### src/rtl/multicycle_sequencer_if.sv
// rtl/multicycle_sequencer_if.sv - control/handshake bundle between the sequencer and the shared datapath
//
// master : the sequencer. Reads opcode, decoder indications and mem_ready;
//          drives memory request, register enables and status.
// slave  : the datapath/memory side, the mirror image of master.
interface multicycle_sequencer_if #(
    parameter int INSTRET_WIDTH = 64
) ();
    logic [6:0]               opcode;
    logic                     dec_we_memory;
    logic                     dec_we_gpr;
    logic                     mem_ready;
    logic                     mem_req;
    logic                     mem_we;
    logic                     mem_addr_sel;
    logic                     ir_we;
    logic                     opnd_we;
    logic                     alu_res_we;
    logic                     gpr_we;
    logic                     pc_we;
    logic [2:0]               state;
    logic                     busy;
    logic                     illegal;
    logic                     mem_fault;
    logic [INSTRET_WIDTH-1:0] instret;

    modport master (
        input  opcode, dec_we_memory, dec_we_gpr, mem_ready,
        output mem_req, mem_we, mem_addr_sel, ir_we, opnd_we, alu_res_we,
               gpr_we, pc_we, state, busy, illegal, mem_fault, instret
    );

    modport slave (
        output opcode, dec_we_memory, dec_we_gpr, mem_ready,
        input  mem_req, mem_we, mem_addr_sel, ir_we, opnd_we, alu_res_we,
               gpr_we, pc_we, state, busy, illegal, mem_fault, instret
    );
endinterface

### src/rtl/multicycle_sequencer.sv
// rtl/multicycle_sequencer.sv - FSM sequencing fetch/decode/execute/memory/writeback of a multi-cycle RV64I core
//
// Ports:
//   i_clk  : core clock
//   i_rst  : synchronous active-high reset
//   bus    : master side of multicycle_sequencer_if (opcode, decoder hints,
//            memory handshake, register enables, state/busy/illegal/
//            mem_fault status, retired-instruction counter)
module multicycle_sequencer #(
    parameter int MEM_TIMEOUT   = 16,
    parameter int INSTRET_WIDTH = 64
) (
    input  logic                        i_clk,
    input  logic                        i_rst,
    multicycle_sequencer_if.master      bus
);

    typedef enum logic [2:0] {
        S_FETCH     = 3'd0,
        S_DECODE    = 3'd1,
        S_EXECUTE   = 3'd2,
        S_MEMORY    = 3'd3,
        S_WRITEBACK = 3'd4,
        S_HALT      = 3'd7
    } state_t;

    localparam logic [6:0] OP_LUI       = 7'b0110111;
    localparam logic [6:0] OP_AUIPC     = 7'b0010111;
    localparam logic [6:0] OP_JAL       = 7'b1101111;
    localparam logic [6:0] OP_JALR      = 7'b1100111;
    localparam logic [6:0] OP_LOAD      = 7'b0000011;
    localparam logic [6:0] OP_STORE     = 7'b0100011;
    localparam logic [6:0] OP_BRANCH    = 7'b1100011;
    localparam logic [6:0] OP_OPIMM     = 7'b0010011;
    localparam logic [6:0] OP_OP        = 7'b0110011;
    localparam logic [6:0] OP_OPIMM32   = 7'b0011011;
    localparam logic [6:0] OP_OP32      = 7'b0111011;

    // Last counter value before the request has waited MEM_TIMEOUT cycles.
    localparam logic [7:0] WAIT_LAST = 8'(MEM_TIMEOUT - 1);

    state_t                   r_state;
    state_t                   w_next;
    logic [7:0]               r_wait_cnt;
    logic [INSTRET_WIDTH-1:0] r_instret;
    logic                     r_illegal;
    logic                     r_mem_fault;

    logic w_mem_req;
    logic w_mem_we;
    logic w_mem_addr_sel;
    logic w_ir_we;
    logic w_opnd_we;
    logic w_alu_res_we;
    logic w_gpr_we;
    logic w_pc_we;
    logic w_set_illegal;
    logic w_set_fault;
    logic w_legal;
    logic w_timed_out;

    always_comb begin
        w_legal = 1'b0;
        case (bus.opcode)
            OP_LUI, OP_AUIPC, OP_JAL, OP_JALR, OP_LOAD, OP_STORE,
            OP_BRANCH, OP_OPIMM, OP_OP, OP_OPIMM32, OP_OP32: w_legal = 1'b1;
            default: w_legal = 1'b0;
        endcase
    end

    // Only meaningful while a request is outstanding; ready in the same
    // cycle takes priority because it is checked first below.
    assign w_timed_out = (r_wait_cnt == WAIT_LAST);

    always_comb begin
        w_next         = r_state;
        w_mem_req      = 1'b0;
        w_mem_we       = 1'b0;
        w_mem_addr_sel = 1'b0;
        w_ir_we        = 1'b0;
        w_opnd_we      = 1'b0;
        w_alu_res_we   = 1'b0;
        w_gpr_we       = 1'b0;
        w_pc_we        = 1'b0;
        w_set_illegal  = 1'b0;
        w_set_fault    = 1'b0;
        case (r_state)
            S_FETCH: begin
                w_mem_req = 1'b1;
                if (bus.mem_ready) begin
                    w_ir_we = 1'b1;
                    w_next  = S_DECODE;
                end else if (w_timed_out) begin
                    w_set_fault = 1'b1;
                    w_next      = S_HALT;
                end
            end
            S_DECODE: begin
                w_opnd_we = 1'b1;
                if (w_legal) begin
                    w_next = S_EXECUTE;
                end else begin
                    w_set_illegal = 1'b1;
                    w_next        = S_HALT;
                end
            end
            S_EXECUTE: begin
                w_alu_res_we = 1'b1;
                if (bus.opcode == OP_LOAD || bus.opcode == OP_STORE) begin
                    w_next = S_MEMORY;
                end else if (bus.opcode == OP_BRANCH) begin
                    w_pc_we = 1'b1;
                    w_next  = S_FETCH;
                end else begin
                    w_next = S_WRITEBACK;
                end
            end
            S_MEMORY: begin
                w_mem_req      = 1'b1;
                w_mem_addr_sel = 1'b1;
                w_mem_we       = bus.dec_we_memory;
                if (bus.mem_ready) begin
                    if (bus.opcode == OP_STORE) begin
                        w_pc_we = 1'b1;
                        w_next  = S_FETCH;
                    end else begin
                        w_next = S_WRITEBACK;
                    end
                end else if (w_timed_out) begin
                    w_set_fault = 1'b1;
                    w_next      = S_HALT;
                end
            end
            S_WRITEBACK: begin
                w_gpr_we = bus.dec_we_gpr;
                w_pc_we  = 1'b1;
                w_next   = S_FETCH;
            end
            S_HALT: begin
                w_next = S_HALT;
            end
            default: begin
                // Unused encodings recover by refetching.
                w_next = S_FETCH;
            end
        endcase
    end

    always_ff @(posedge i_clk) begin
        if (i_rst) begin
            r_state     <= S_FETCH;
            r_wait_cnt  <= 8'd0;
            r_instret   <= '0;
            r_illegal   <= 1'b0;
            r_mem_fault <= 1'b0;
        end else begin
            r_state <= w_next;
            if (w_next != r_state) begin
                r_wait_cnt <= 8'd0;
            end else if (w_mem_req && !bus.mem_ready) begin
                r_wait_cnt <= r_wait_cnt + 8'd1;
            end
            // pc_we marks the final cycle of every retiring instruction.
            if (w_pc_we) begin
                r_instret <= r_instret + INSTRET_WIDTH'(1);
            end
            if (w_set_illegal) begin
                r_illegal <= 1'b1;
            end
            if (w_set_fault) begin
                r_mem_fault <= 1'b1;
            end
        end
    end

    assign bus.mem_req      = w_mem_req;
    assign bus.mem_we       = w_mem_we;
    assign bus.mem_addr_sel = w_mem_addr_sel;
    assign bus.ir_we        = w_ir_we;
    assign bus.opnd_we      = w_opnd_we;
    assign bus.alu_res_we   = w_alu_res_we;
    assign bus.gpr_we       = w_gpr_we;
    assign bus.pc_we        = w_pc_we;
    assign bus.state        = r_state;
    assign bus.busy         = (r_state != S_HALT);
    assign bus.illegal      = r_illegal;
    assign bus.mem_fault    = r_mem_fault;
    assign bus.instret      = r_instret;

endmodule
### src/flat_wrapper.sv
// flat-port wrapper written by rule: the top's interface ports become plain ports
module multicycle_sequencer_flat 
#(
    parameter int MEM_TIMEOUT   = 16,
    parameter int INSTRET_WIDTH = 64
)
  (i_clk, i_rst, bus_opcode, bus_dec_we_memory, bus_dec_we_gpr, bus_mem_ready, bus_mem_req, bus_mem_we, bus_mem_addr_sel, bus_ir_we, bus_opnd_we, bus_alu_res_we, bus_gpr_we, bus_pc_we, bus_state, bus_busy, bus_illegal, bus_mem_fault, bus_instret);
  multicycle_sequencer_if #(.INSTRET_WIDTH(INSTRET_WIDTH)) bus_i ();
  input  logic i_clk;
  input  logic i_rst;
  input wire logic [$bits(bus_i.opcode)-1:0] bus_opcode;
  input wire logic [$bits(bus_i.dec_we_memory)-1:0] bus_dec_we_memory;
  input wire logic [$bits(bus_i.dec_we_gpr)-1:0] bus_dec_we_gpr;
  input wire logic [$bits(bus_i.mem_ready)-1:0] bus_mem_ready;
  output wire logic [$bits(bus_i.mem_req)-1:0] bus_mem_req;
  output wire logic [$bits(bus_i.mem_we)-1:0] bus_mem_we;
  output wire logic [$bits(bus_i.mem_addr_sel)-1:0] bus_mem_addr_sel;
  output wire logic [$bits(bus_i.ir_we)-1:0] bus_ir_we;
  output wire logic [$bits(bus_i.opnd_we)-1:0] bus_opnd_we;
  output wire logic [$bits(bus_i.alu_res_we)-1:0] bus_alu_res_we;
  output wire logic [$bits(bus_i.gpr_we)-1:0] bus_gpr_we;
  output wire logic [$bits(bus_i.pc_we)-1:0] bus_pc_we;
  output wire logic [$bits(bus_i.state)-1:0] bus_state;
  output wire logic [$bits(bus_i.busy)-1:0] bus_busy;
  output wire logic [$bits(bus_i.illegal)-1:0] bus_illegal;
  output wire logic [$bits(bus_i.mem_fault)-1:0] bus_mem_fault;
  output wire logic [$bits(bus_i.instret)-1:0] bus_instret;
  assign bus_i.opcode = bus_opcode;
  assign bus_i.dec_we_memory = bus_dec_we_memory;
  assign bus_i.dec_we_gpr = bus_dec_we_gpr;
  assign bus_i.mem_ready = bus_mem_ready;
  assign bus_mem_req = bus_i.mem_req;
  assign bus_mem_we = bus_i.mem_we;
  assign bus_mem_addr_sel = bus_i.mem_addr_sel;
  assign bus_ir_we = bus_i.ir_we;
  assign bus_opnd_we = bus_i.opnd_we;
  assign bus_alu_res_we = bus_i.alu_res_we;
  assign bus_gpr_we = bus_i.gpr_we;
  assign bus_pc_we = bus_i.pc_we;
  assign bus_state = bus_i.state;
  assign bus_busy = bus_i.busy;
  assign bus_illegal = bus_i.illegal;
  assign bus_mem_fault = bus_i.mem_fault;
  assign bus_instret = bus_i.instret;
  multicycle_sequencer #(.MEM_TIMEOUT(MEM_TIMEOUT), .INSTRET_WIDTH(INSTRET_WIDTH)) u_core (.i_clk(i_clk), .i_rst(i_rst), .bus(bus_i));
endmodule
### config.mk
export PLATFORM = ihp-sg13g2
export DESIGN_NAME = multicycle_sequencer_flat
export DESIGN_NICKNAME = d
export VERILOG_FILES = /design/src/rtl/multicycle_sequencer_if.sv /design/src/rtl/multicycle_sequencer.sv /design/src/flat_wrapper.sv
export SDC_FILE = /design/constraint.sdc
export NUM_CORES = 1
export LEC_CHECK = 0
export ABC_AREA = 1
export ABC_CLOCK_PERIOD_IN_PS = 3200
export BUFFER_PORTS_ARGS = -buffer_cell sg13g2_buf_2
export CAP_MARGIN = 40
export CORE_AREA = 18 18 152 155
export CTS_CLUSTER_DIAMETER = 80
export DETAILED_ROUTE_END_ITERATION = 8
export DIE_AREA = 0 0 170 173
export HOLD_SLACK_MARGIN = 0.06
export PLACE_DENSITY = 0.71
export SLEW_MARGIN = 20
export SYNTH_ARGS = -nofsm -noshare
export SYNTH_HDL_FRONTEND = slang
export SYNTH_SLANG_ARGS = --single-unit
### constraint.sdc
create_clock -name i_clk -period 3.2 [get_ports i_clk]
set_input_delay 0.48 -clock i_clk [delete_from_list [all_inputs] [get_ports i_clk]]
set_output_delay 0.48 -clock i_clk [all_outputs]
set_load 0.005 [all_outputs]
---- After elaboration in Yosys (flattened, before gate mapping) ----
Cells that the tools add are included.
storage, ports and cells
  RAM bits ................................ 0
  memory bits (read-only) ................. 0
  input bits .............................. 12
  output and inout bits ................... 78
  logic and storage cells ................. 60
  latch bits .............................. 0
  flip-flop bits (word level) ............. 77
  memories kept ........................... 0
operators by class
  bitwise logic cells ..................... 0
  muxes and demuxes ....................... 27
  multipliers ............................. 0
  eq/ne operators ......................... 19
  reductions and logical operators ........ 7
  divide/modulo/power cells ............... 0
  $lt $le $gt $ge ......................... 0
  shifts and indexed selects .............. 0
  add/subtract/negate cells ............... 2
operators with widths
  operator                                                                count
  64-bit by 1-bit adder with 64-bit output (second input constant)        1
  7-bit by 6-bit equality test with 1-bit output (second input constant)  4
  7-bit by 5-bit equality test with 1-bit output (second input constant)  3
  7-bit equality test (second input constant)                             3
  3-bit two-way mux                                                       7
  1-bit two-way mux                                                       18
  3-bit one-hot mux with 5 select lines                                   1
  11-bit OR reduction                                                     1
  8-bit by 1-bit adder with 8-bit output (second input constant)          1
  8-bit by 4-bit equality test with 1-bit output (second input constant)  1
  7-bit by 2-bit equality test with 1-bit output (second input constant)  1
  3-bit by 2-bit equality test with 1-bit output (second input constant)  2
  3-bit equality test (second input constant)                             2
  2-bit OR reduction                                                      2
  3-bit by 1-bit equality test with 1-bit output (second input constant)  1
  3-bit logical NOT                                                       1
  3-bit inequality test                                                   1
  3-bit inequality test (second input constant)                           1
  1-bit one-hot mux with 3 select lines                                   1
  1-bit logical AND                                                       1
  1-bit logical NOT                                                       1
  1-bit logical OR                                                        1

---- Depth between registers and ports, before layout ----
Gate-level depths: netlist of run 1.
  word-level depth ........................ 7
  depth in mapped cells ................... 18

---- Worst setup path after synthesis of run 1 ----
OpenSTA, ideal clock, no wires.
  path kind ............................... input to register
  start point ............................. input bus_opcode[2]
  end point ............................... register u_core.r_instret[56] (netlist: u_core.bus.instret[56])
  stages on the path ...................... 14
  path slack .............................. 0.932 ns
  data arrival time ....................... 2.149 ns
  setup time .............................. 0.119 ns
  path through ............................ nor2_2 > inv_2 > nor3_2 > nand3_1 > nand2_2 > nand4_1 > nor3_2 > nand4_1 > nor3_2 > nand4_1 > nor3_2 > nand3_1 > nand2_1 > nor2b_2
between the ends
  word-level cells in the longest chain between the ends .. 4
  elaborated cells between the ends (all ways) .. 9
ends and longest elaborated chain
  what                                                                          RTL line                                                  text
  start: declaration                                                            flat_wrapper.sv:11                                        input wire logic [$bits(bus_i.opcode)-1:0] bus_opcode;
  7-bit by 6-bit equality test with 1-bit output, or another cell as far along  multicycle_sequencer.sv:109, multicycle_sequencer.sv:123
  1-bit two-way mux, or another cell as far along                               multicycle_sequencer.sv:123                               if (bus.opcode == OP_STORE) begin
  1-bit two-way mux (on tied branches)                                          multicycle_sequencer.sv:122, multicycle_sequencer.sv:109
  1-bit one-hot mux with 3 select lines *                                       multicycle_sequencer.sv:87                                case (r_state)
  net bus_pc_we                                                                 flat_wrapper.sv:22                                        output wire logic [$bits(bus_i.pc_we)-1:0] bus_pc_we;
  end signal: assignment                                                        multicycle_sequencer.sv:165                               r_instret <= r_instret + INSTRET_WIDTH'(1);
  end: declaration                                                              multicycle_sequencer.sv:45                                logic [INSTRET_WIDTH-1:0] r_instret;
The timed path passes the listed nets; every way through them passes the cells marked *.
A chain may end at the register's enable or synchronous reset.

---- Worst setup path after layout of run 1 ----
  start point ............................. register u_core.r_state[1] (netlist: u_core.bus.state[1])
  end point ............................... register u_core.r_instret[56] (netlist: u_core.bus.instret[56])
between the ends
  word-level cells in the longest chain between the ends .. 2
  elaborated cells between the ends (all ways) .. 4
ends and longest elaborated chain
  what                                                                                          RTL line                     text
  start: declaration                                                                            multicycle_sequencer.sv:42   state_t r_state;
  start signal: assignment                                                                      multicycle_sequencer.sv:157  r_state <= w_next;
  3-bit equality test / 3-bit by 2-bit equality test with 1-bit output (equally long branches)  multicycle_sequencer.sv:87
  1-bit one-hot mux with 3 select lines *                                                       multicycle_sequencer.sv:87
Every way passes the cells marked *; elsewhere a longest branch is shown, timed or not.

==> results of run 1 <==
synthesized netlist by cell type (3+ instances only):
| cell type | count | area [µm²] |
|---|---|---|
| buf_1 | 8 | 58.1 |
| nor3_2 | 7 | 114 |
| nor2_1 | 82 | 595 |
| nand2_1 | 52 | 377 |
| nand2_2 | 4 | 43.5 |
| nor3_1 | 63 | 572 |
| and3_1 | 3 | 38.1 |
| inv_2 | 3 | 21.8 |
| a21oi_1 | 26 | 236 |
| inv_1 | 86 | 468 |
| dfrbpq_1 | 77 | 3770 |
| nand4_1 | 14 | 152 |
| nand3_1 | 18 | 163 |
| o21ai_1 | 17 | 154 |
| nor4_1 | 10 | 109 |
| and2_1 | 7 | 63.5 |
| nand2b_1 | 5 | 45.4 |
| nor2b_1 | 19 | 172 |
cell type report:
| type | count | share of cell area (%) |
|---|---|---|
| inverter | 90 | 5.50 |
| clock buffer | 17 | 4.30 |
| tie | 77 | 6.13 |
| multi-input combinational | 339 | 32.8 |
| timing repair buffer | 99 | 9.66 |
| clock inverter | 3 | 0.179 |
| sequential | 77 | 41.4 |
registers in the layout (all words and copies together), names as in the netlist:
name                  flops
u_core.bus.instret       64
u_core.bus.mem_fault      1
u_core.bus.illegal        1
u_core.r_wait_cnt         8
u_core.bus.state          3
cells by family after synthesis:
family / Yosys count
xor+xnor: 2
compound gates: 46
buf+inv: 99
flops: 77
other cells: 1
simple gates: 291
path summary, 6_finish.rpt:
path	start	endpoint	slack, ns	depth (start not counted)
worst max-delay path	u_core.bus.state[1]	u_core.bus.instret[56]	0.67	14
worst min-delay path	u_core.bus.mem_fault	u_core.bus.mem_fault	0.29	2
worst max register to register	u_core.bus.state[1]	u_core.bus.instret[56]	0.67	14
worst min register to register	u_core.bus.mem_fault	u_core.bus.mem_fault	0.29	2
stage by stage:
stage	util, %	total power [µW]
2_1_floorplan	-	1400
3_3_place_gp	47.9	1440
3_5_place_dp	47.9	1440
4_1_cts	50.2	2070
5_1_grt	50.2	2130
6_report	50.2	2060
per-layer routing:
layer | vias up | track usage [%] | wire length, µm
Metal5 | - | 0 | 0
Metal4 | 0 | 0 | 172
Metal1 | 2029 | - | -
Metal2 | 1650 | 18.9 | 8750
Metal3 | 47 | 9.46 | 5430
power by group:
part           switching [µW]  internal [µW]  total (µW)
registers                9.80           1320        1330
logic                    64.7           37.4         102
clock network             250            379         629
tightest hold or removal path, cell delays in order (launching register included):
cell,delay [ns]
dfrbpq_1,0.18
a21oi_1,0.04
nor2_1,0.03
==> impl_metrics.env, run 1 <==
export IMPL_grtUsageTotal_pct=6.84
export IMPL_drv_cap=0
export IMPL_num_vias=3726
export IMPL_antenna_found_initial=0
export IMPL_multi_input_area_um2=2990
export IMPL_ys_flop_type="dfrbpq_1"
export IMPL_fillers=1097
export IMPL_final_cell_mix="89 x inv_1, 89 x buf_2, 82 x nor2_1, 77 x dfrbpq_1, 77 x tiehi"
export IMPL_avgViaCountPerCell=5.31
export IMPL_grt_pass1_wl_um=23400
export IMPL_routabilityCongestion=0.497
export IMPL_antenna_cells=0
export IMPL_initial_core_util_pct=40.5
export IMPL_grt_pass1_vias=3716
export IMPL_ys_seq_elements=77
export IMPL_syn_inst=516
export IMPL_cp_cell_sequence="inv_4 > nor3_2 > nor2b_2 > nor2b_1 > nand2_2 > nand4_1 > nor3_2 > nand4_1 > nor3_2 > nand4_1 > nor3_2 > nand3_1 > nand2_1 > nor2b_2"
export IMPL_synth_comb_area_leader="simple AND/OR/NAND/NOR gates"
export IMPL_synthesis_area_um2=7350
export IMPL_period_needed_ns=2.53
export IMPL_ys_seq_area_share_pct=51.3
export IMPL_ant_nets=0
export IMPL_layout_worst_path_cycle_share_pct=78.9
export IMPL_numCtsBuffers=17
export IMPL_p_leak_uw=0.594
export IMPL_violations="fanout limit"
export IMPL_yosysWarnings=1
export IMPL_cts_tree="built"
export IMPL_die_y_um=173
export IMPL_drv_fanout=1
export IMPL_max_slew_margin_pct=84.3
export IMPL_arrival_ns=2.74
export IMPL_hpwl_um=11700
export IMPL_clockRootBuffer="buf_4"
export IMPL_die_x_um=170
export IMPL_hold_buffers=0
export IMPL_post_cts_setup_buffers=0
export IMPL_place_area_um2=8700
export IMPL_fin_worst_skew_ns=0.00698
export IMPL_io_pins=90
export IMPL_fin_nets=713
export IMPL_die_area_um2=29400
export IMPL_synthSimpleGateAreaFrac_pct=34.5
export IMPL_grt_max_degree=17
export IMPL_drive_gt1_share_pct=17.8
export IMPL_cpMaxStageDelayCell="nand4_1"
export IMPL_critical_path_peak_fanout=7
export IMPL_rsz0062_at_grt="no"
export IMPL_nWellTaps=0
export IMPL_cts_resized=0
export IMPL_post_route_drc_count=0
export IMPL_syn2layout_area_growth_pct=23.9
export IMPL_cp_end_kind="register"
export IMPL_avgSynthCellArea_um2=14.2
export IMPL_ir_worst_vdd_v=0.00518
export IMPL_critical_path_top_delay_family="simple AND/OR/NAND/NOR gates"
export IMPL_layout_setup_ws_ns=0.674
export IMPL_final_cell_area_um2=9110
export IMPL_register_area_um2=3770
export IMPL_critPathRequiredTime_ns=3.41
export IMPL_timing_hold_ws_ns=0.286
export IMPL_grt_ovfl_total=0
export IMPL_stdcell_count=702
export IMPL_worst_path_most_repeated_cell="nor3_2"
export IMPL_slowest_delay_ns=0.32
export IMPL_io_buffers=89
export IMPL_cp_num_buf_inv=1
export IMPL_tightest_slew_ns=0.394
export IMPL_path_class="register to register"
export IMPL_setup_viol=0
export IMPL_status="complete, but fails checks"
export IMPL_hold_viol_final=0
export IMPL_avgRoutedWirePerCell_um=20.4
export IMPL_fmax_mhz=396
export IMPL_pre_cts_ws_ns=0.364
export IMPL_std_cell_rows=36
export IMPL_first_pass_iters=4
export IMPL_htree_levels=4
export IMPL_clock_sinks=77
export IMPL_clk_pin_slew_worst_paths_ns=0.03
export IMPL_dp_cells=682
export IMPL_muxShareOfSynthArea_pct=0
export IMPL_hold_path_class="register to register"
export IMPL_synth_compound_area_share_pct=5.82
export IMPL_clk_latency_ns=0.33
export IMPL_drv_slew=0
export IMPL_tns_ns=0
export IMPL_drt_total_wl_um=14300
export IMPL_power_density_nw_per_um2=226
export IMPL_clk_path_buf_depth=2
export IMPL_netlist_cell_type_count=30
export IMPL_drt_iter0_markers=173
export IMPL_synth_xor_area_share_pct=0.395
export IMPL_cp_start_kind="register"
export IMPL_coreArea_um2=18200
Note: power is estimated with default switching activity, not from simulation.
==> inputs of run 2 (changes only) <==
Settings changed: ABC_AREA 1 to 0, ABC_CLOCK_PERIOD_IN_PS 3200 to 2500, CORE_AREA 18 18 152 155 to 18 18 155 158, DIE_AREA 0 0 170 173 to 0 0 173 176.
Clock period 3.2 ns to 2.5 ns, I/O delays scaled along.
==> run 2 against run 1 <==
The flow still finishes with violations (fanout limit). Design area rose by 3.1%. Wire length rose by 3.4%. Worst setup slack got worse by 0.30 ns. Non-clock buffer count rose by 19. Largest cell class unchanged. Largest power group unchanged.
==> impl_metrics.env, run 2 <==
export IMPL_status="complete, but fails checks"
export IMPL_violations="fanout limit"
export IMPL_clk_pin_slew_worst_paths_ns=0.03
export IMPL_fin_worst_skew_ns=0.00350
export IMPL_critical_path_peak_fanout=8
export IMPL_grt_pass1_vias=3735
export IMPL_synth_comb_area_leader="simple AND/OR/NAND/NOR gates"
export IMPL_num_vias=3653
export IMPL_fin_nets=657
export IMPL_hold_path_class="input port to register"
export IMPL_cts_tree="built"
export IMPL_hpwl_um=11700
export IMPL_synthTopCellsByCount="77 x dfrbpq_1, 46 x nor2_1, 41 x a21oi_1"
export IMPL_clock_sinks=77
export IMPL_largest_reg_flops=64
export IMPL_p_total_uw=2660
export IMPL_route_metal3_wl_um=6620
export IMPL_io_buffers=89
export IMPL_netlist_cell_type_count=33
export IMPL_yosysMostFrequentCell="dfrbpq_1"
export IMPL_std_cell_rows=36
export IMPL_antenna_cells=0
export IMPL_post_route_drc_count=0
export IMPL_fillers=1104
export IMPL_multi_input_area_um2=3570
export IMPL_drv_slew=0
export IMPL_syn2layout_area_growth_pct=21.1
export IMPL_avgViaCountPerCell=5.65
export IMPL_htree_levels=4
export IMPL_cp_end_kind="output pin"
export IMPL_io_pins=90
export IMPL_drt_total_wl_um=14800
export IMPL_layout_worst_path_cycle_share_pct=85.2
export IMPL_arrival_ns=1.75
export IMPL_setup_viol=0
export IMPL_muxShareOfSynthArea_pct=0.234
export IMPL_final_cell_mix="89 x buf_2, 77 x dfrbpq_1, 77 x tiehi, 46 x nor2_1, 41 x a21oi_1"
export IMPL_max_slew_margin_pct=80.6
export IMPL_tns_ns=0
export IMPL_hold_viol_final=0
export IMPL_die_area_um2=30400
export IMPL_final_common_cell="buf_2"
export IMPL_register_area_um2=3770
export IMPL_ir_worst_vdd_v=0.00402
export IMPL_slowest_delay_ns=0.27
export IMPL_period_needed_ns=2.13
export IMPL_cts_resized=0
export IMPL_ys_seq_area_share_pct=48.6
export IMPL_tightest_slew_ns=0.487
export IMPL_antenna_found_initial=0
export IMPL_routabilityCongestion=0.553
export IMPL_avgRoutedWirePerCell_um=23.0
export IMPL_cp_start_kind="register"
export IMPL_ys_seq_elements=77
export IMPL_first_pass_iters=4
export IMPL_synth_compound_area_share_pct=8.12
export IMPL_die_x_um=173
export IMPL_critPathRequiredTime_ns=2.12
export IMPL_grt_max_degree=17
export IMPL_clockRootBuffer="buf_4"
export IMPL_wl_metal2_um=8040
export IMPL_drive_gt1_share_pct=17.5
export IMPL_clk_path_buf_depth=2
export IMPL_synth_xor_area_share_pct=8.79
export IMPL_die_y_um=176
export IMPL_utilization_pct=50.6
export IMPL_synth_area_leaders="dfrbpq_1 49%, xor2_1 6.7%, nand4_1 5.5%, a21oi_1 4.8%, nor2_1 4.3%"
export IMPL_post_cts_setup_buffers=0
export IMPL_drv_cap=0
export IMPL_power_density_nw_per_um2=283
export IMPL_rsz0062_at_grt="no"
export IMPL_clk_latency_ns=0.34
export IMPL_fmax_mhz=470
export IMPL_synth_top_area_share_pct=48.6
export IMPL_hold_buffers=0
export IMPL_synthSimpleGateAreaFrac_pct=28.9
export IMPL_ys_flop_type="dfrbpq_1"
export IMPL_yosys_area_top_type="dfrbpq_1"
export IMPL_synthesis_area_um2=7760
export IMPL_nWellTaps=0
export IMPL_ant_nets=0
export IMPL_p_leak_uw=0.606
export IMPL_worst_path_most_repeated_cell="buf_1"
export IMPL_avgSynthCellArea_um2=16.6
export IMPL_grt_pass1_wl_um=23900
export IMPL_grt_ovfl_total=0
export IMPL_path_class="register to output pin"
export IMPL_cpMaxStageDelayCell="dfrbpq_1"
export IMPL_drv_fanout=1
export IMPL_dr_wl_metal4_um=176
export IMPL_yosysWarnings=1
export IMPL_initial_core_util_pct=41.8
export IMPL_drt_iter0_markers=191
export IMPL_coreArea_um2=18600
export IMPL_cp_cell_sequence="nand2b_1 > nor4_1 > a21o_1 > buf_1 > buf_1 > buf_1 > buf_2"
export IMPL_syn_inst=468
export IMPL_grtUsageTotal_pct=6.79
export IMPL_numCtsBuffers=17
[run 2: cell count changes in the layout (fill, tap and decap cells not counted), sizes merged, moves of 25 or more]
cell / delta
xor2: +35
nor2: -38
nand4: +25
inv: -78
nor3: -64
nand2: -35
[run 2: stage by stage]
stage | std cells | cell area, µm² | setup slack [ns] | hold slack [ns]
floorplan | 544 | 8310 | 0.972 | 0.269
global placement | 626 | 8990 | 0.616 | 0.272
detailed placement | 626 | 8990 | 0.548 | 0.277
finish | 646 | 9390 | 0.370 | 0.195
global route | 646 | 9390 | 0.167 | 0.160
CTS | 646 | 9390 | 0.372 | 0.181
[run 2: area by class of cell]
cell class / instances / area share [%]
tie cells: 77 / 5.95
clock inverters: 3 / 0.174
flip-flops and latches: 77 / 40.2
repair buffers: 118 / 10.8
clock buffers: 17 / 4.17
multi-input cells: 342 / 38.0
inverters: 12 / 0.695
[run 2: path summary, 6_finish.rpt]
check | from | slack [ns] | endpoint | cells past startpoint
max | u_core.bus.state[1] | 0.37 | bus_pc_we | 7
min | i_rst | 0.19 | u_core.bus.mem_fault | 2
max reg2reg | u_core.bus.instret[16] | 0.57 | u_core.bus.instret[47] | 6
min reg2reg | u_core.bus.mem_fault | 0.29 | u_core.bus.mem_fault | 2
[run 2: kinds of logic (layout without fill, tap and decap cells)]
kind of cell,Yosys count,count (layout)
DFF,77,77
AOI/OAI and AO/OA,69,69
other,1,77
muxes,1,1
xor gates and xnor gates,47,47
and+or+nand+nor,225,225
buffers and inverters,48,150
[run 2: worst max-delay path: cells and delay by family (launching register included)]
kind	cells	cell delay, ns
buffers and inverters	4	0.59
AND/OR/NAND/NOR	2	0.33
flip-flops	1	0.27
AO/OA/AOI/OAI	1	0.22
[run 2: metal layers]
metal,GRT usage [%],vias to the layer above,part of all wire [%]
Metal3,10.8,45,45
Metal1,-,1986,-
Metal4,0,0,1.2
Metal2,17.2,1622,54
Metal5,0,-,0
[run 2: power by group]
part           internal, µW  total (µW)  switching [µW]
Sequential             1690        1700            10.4
Combinational          55.9         155            99.1
Clock                   486         809             323
Total                  2230        2660             432
==> inputs of run 3 (changes only) <==
Settings changed: BUFFER_PORTS_ARGS -buffer_cell sg13g2_buf_2 to -buffer_cell sg13g2_buf_4.
==> run 3 against run 2 <==
The run still ends with fanout limit unresolved. Worst setup slack improved by 0.11 ns. Count of clock-buffer cells in the layout is the same. Sequential power about the same. Via count is 0.66% higher. Register-to-register slack better by 0.03 ns. Highest routed layer is now Metal5.
==> impl_metrics.env, run 3 (synthesis gave the netlist of run 2 again) <==
export IMPL_drv_slew=0
export IMPL_drive_gt1_share_pct=17.5
export IMPL_drt_iter0_markers=220
export IMPL_hpwl_um=11900
export IMPL_clock_sinks=77
export IMPL_fillers=1046
export IMPL_clk_path_buf_depth=2
export IMPL_fin_nets=658
export IMPL_antenna_cells=0
export IMPL_setup_viol=0
export IMPL_syn2layout_area_growth_pct=27.4
export IMPL_antenna_found_initial=0
export IMPL_avgViaCountPerCell=5.68
export IMPL_cts_tree="built"
export IMPL_initial_core_util_pct=41.8
export IMPL_cp_start_kind="register"
export IMPL_tns_ns=0
export IMPL_std_cell_rows=36
export IMPL_first_pass_iters=4
export IMPL_critPathRequiredTime_ns=2.12
export IMPL_ant_nets=0
export IMPL_fin_worst_skew_ns=0.00476
export IMPL_grt_ovfl_total=0
export IMPL_coreArea_um2=18600
export IMPL_post_cts_setup_buffers=0
export IMPL_grtUsageTotal_pct=6.85
export IMPL_die_x_um=173
export IMPL_final_common_cell="buf_4"
export IMPL_clockRootBuffer="buf_4"
export IMPL_nWellTaps=0
export IMPL_grt_pass1_vias=3706
export IMPL_fmax_mhz=494
export IMPL_drt_total_wl_um=14900
export IMPL_critical_path_peak_fanout=8
export IMPL_power_density_nw_per_um2=270
export IMPL_avgRoutedWirePerCell_um=23.0
export IMPL_drv_cap=0
export IMPL_htree_levels=4
export IMPL_routabilityCongestion=0.552
export IMPL_post_route_drc_count=0
export IMPL_ir_worst_vdd_v=0.00282
export IMPL_violations="fanout limit"
export IMPL_num_vias=3677
export IMPL_status="complete, but fails checks"
export IMPL_timing_hold_ws_ns=0.194
export IMPL_tightest_slew_ns=0.422
export IMPL_largest_reg_flops=64
export IMPL_drv_fanout=1
export IMPL_max_slew_margin_pct=83.2
export IMPL_hold_path_class="input port to register"
export IMPL_period_needed_ns=2.02
export IMPL_p_leak_uw=0.595
export IMPL_grt_pass1_wl_um=24000
export IMPL_cp_end_kind="output pin"
export IMPL_clk_pin_slew_worst_paths_ns=0.03
export IMPL_final_cell_mix="90 x buf_4, 77 x dfrbpq_1, 77 x tiehi, 46 x nor2_1, 41 x a21oi_1"
export IMPL_hold_buffers=0
export IMPL_clk_latency_ns=0.33
export IMPL_rsz0062_at_grt="no"
export IMPL_grt_max_degree=17
export IMPL_hold_viol_final=0
export IMPL_arrival_ns=1.65
export IMPL_die_area_um2=30400
export IMPL_cts_resized=0
export IMPL_io_pins=90
export IMPL_path_class="register to output pin"
export IMPL_numCtsBuffers=17
export IMPL_layout_worst_path_cycle_share_pct=80.9
export IMPL_die_y_um=176
export IMPL_io_buffers=89
run 3: changes by cell type in the layout (fill, tap and decap cells not counted), sizes merged:
cell / delta
buf: +1
run 3: layout make-up:
| cell class | count | area, µm² | area share, % |
|---|---|---|---|
| multi-input cells | 342 | 3570 | 36.1 |
| clock inverters | 3 | 16.3 | 0.165 |
| repair buffers | 119 | 1510 | 15.3 |
| tie cells | 77 | 559 | 5.65 |
| clock buffers | 17 | 392 | 3.96 |
| inverters | 12 | 65.3 | 0.661 |
| flip-flops and latches | 77 | 3770 | 38.2 |
run 3: layer usage:
layer	GRT usage [%]	wire length (µm)	share of wire [%]	vias up
Metal1	-	-	-	1982
Metal2	17.7	7740	52	1598
Metal3	10.5	6590	44	95
Metal4	0.135	539	3.6	2
Metal5	0	36	0.24	-
run 3: through the flow:
stage	setup WS [ns]	cell area, µm²	instances	power, µW	util, %
finish	0.478	9890	647	2670	53.3
global placement	0.632	9480	627	1880	51.1
detailed placement	0.582	9480	627	1890	51.1
global route	0.340	9890	647	2770	53.3
CTS	0.491	9890	647	2700	53.3
floorplan	0.972	8310	544	1820	-
run 3: worst max-delay path, stage by stage (launching register included):
cell and delay (ns):
dfrbpq_1 0.27, nand2b_1 0.14, nor4_1 0.17, a21o_1 0.20, buf_1 0.19, buf_1 0.20
buf_4 0.14
run 3: worst paths after layout:
path,slack (ns),end,from,cells after the start
max,0.48,bus_pc_we,u_core.bus.state[1],6
min,0.19,u_core.bus.mem_fault,i_rst,2
max reg2reg,0.60,u_core.bus.instret[53],u_core.bus.instret[18],7
min reg2reg,0.29,u_core.bus.mem_fault,u_core.bus.mem_fault,2
run 3: power breakdown:
part / internal [µW] / switching (µW)
registers: 1690 / 11.1
logic: 73.3 / 102
clock network: 485 / 316
total: 2240 / 430
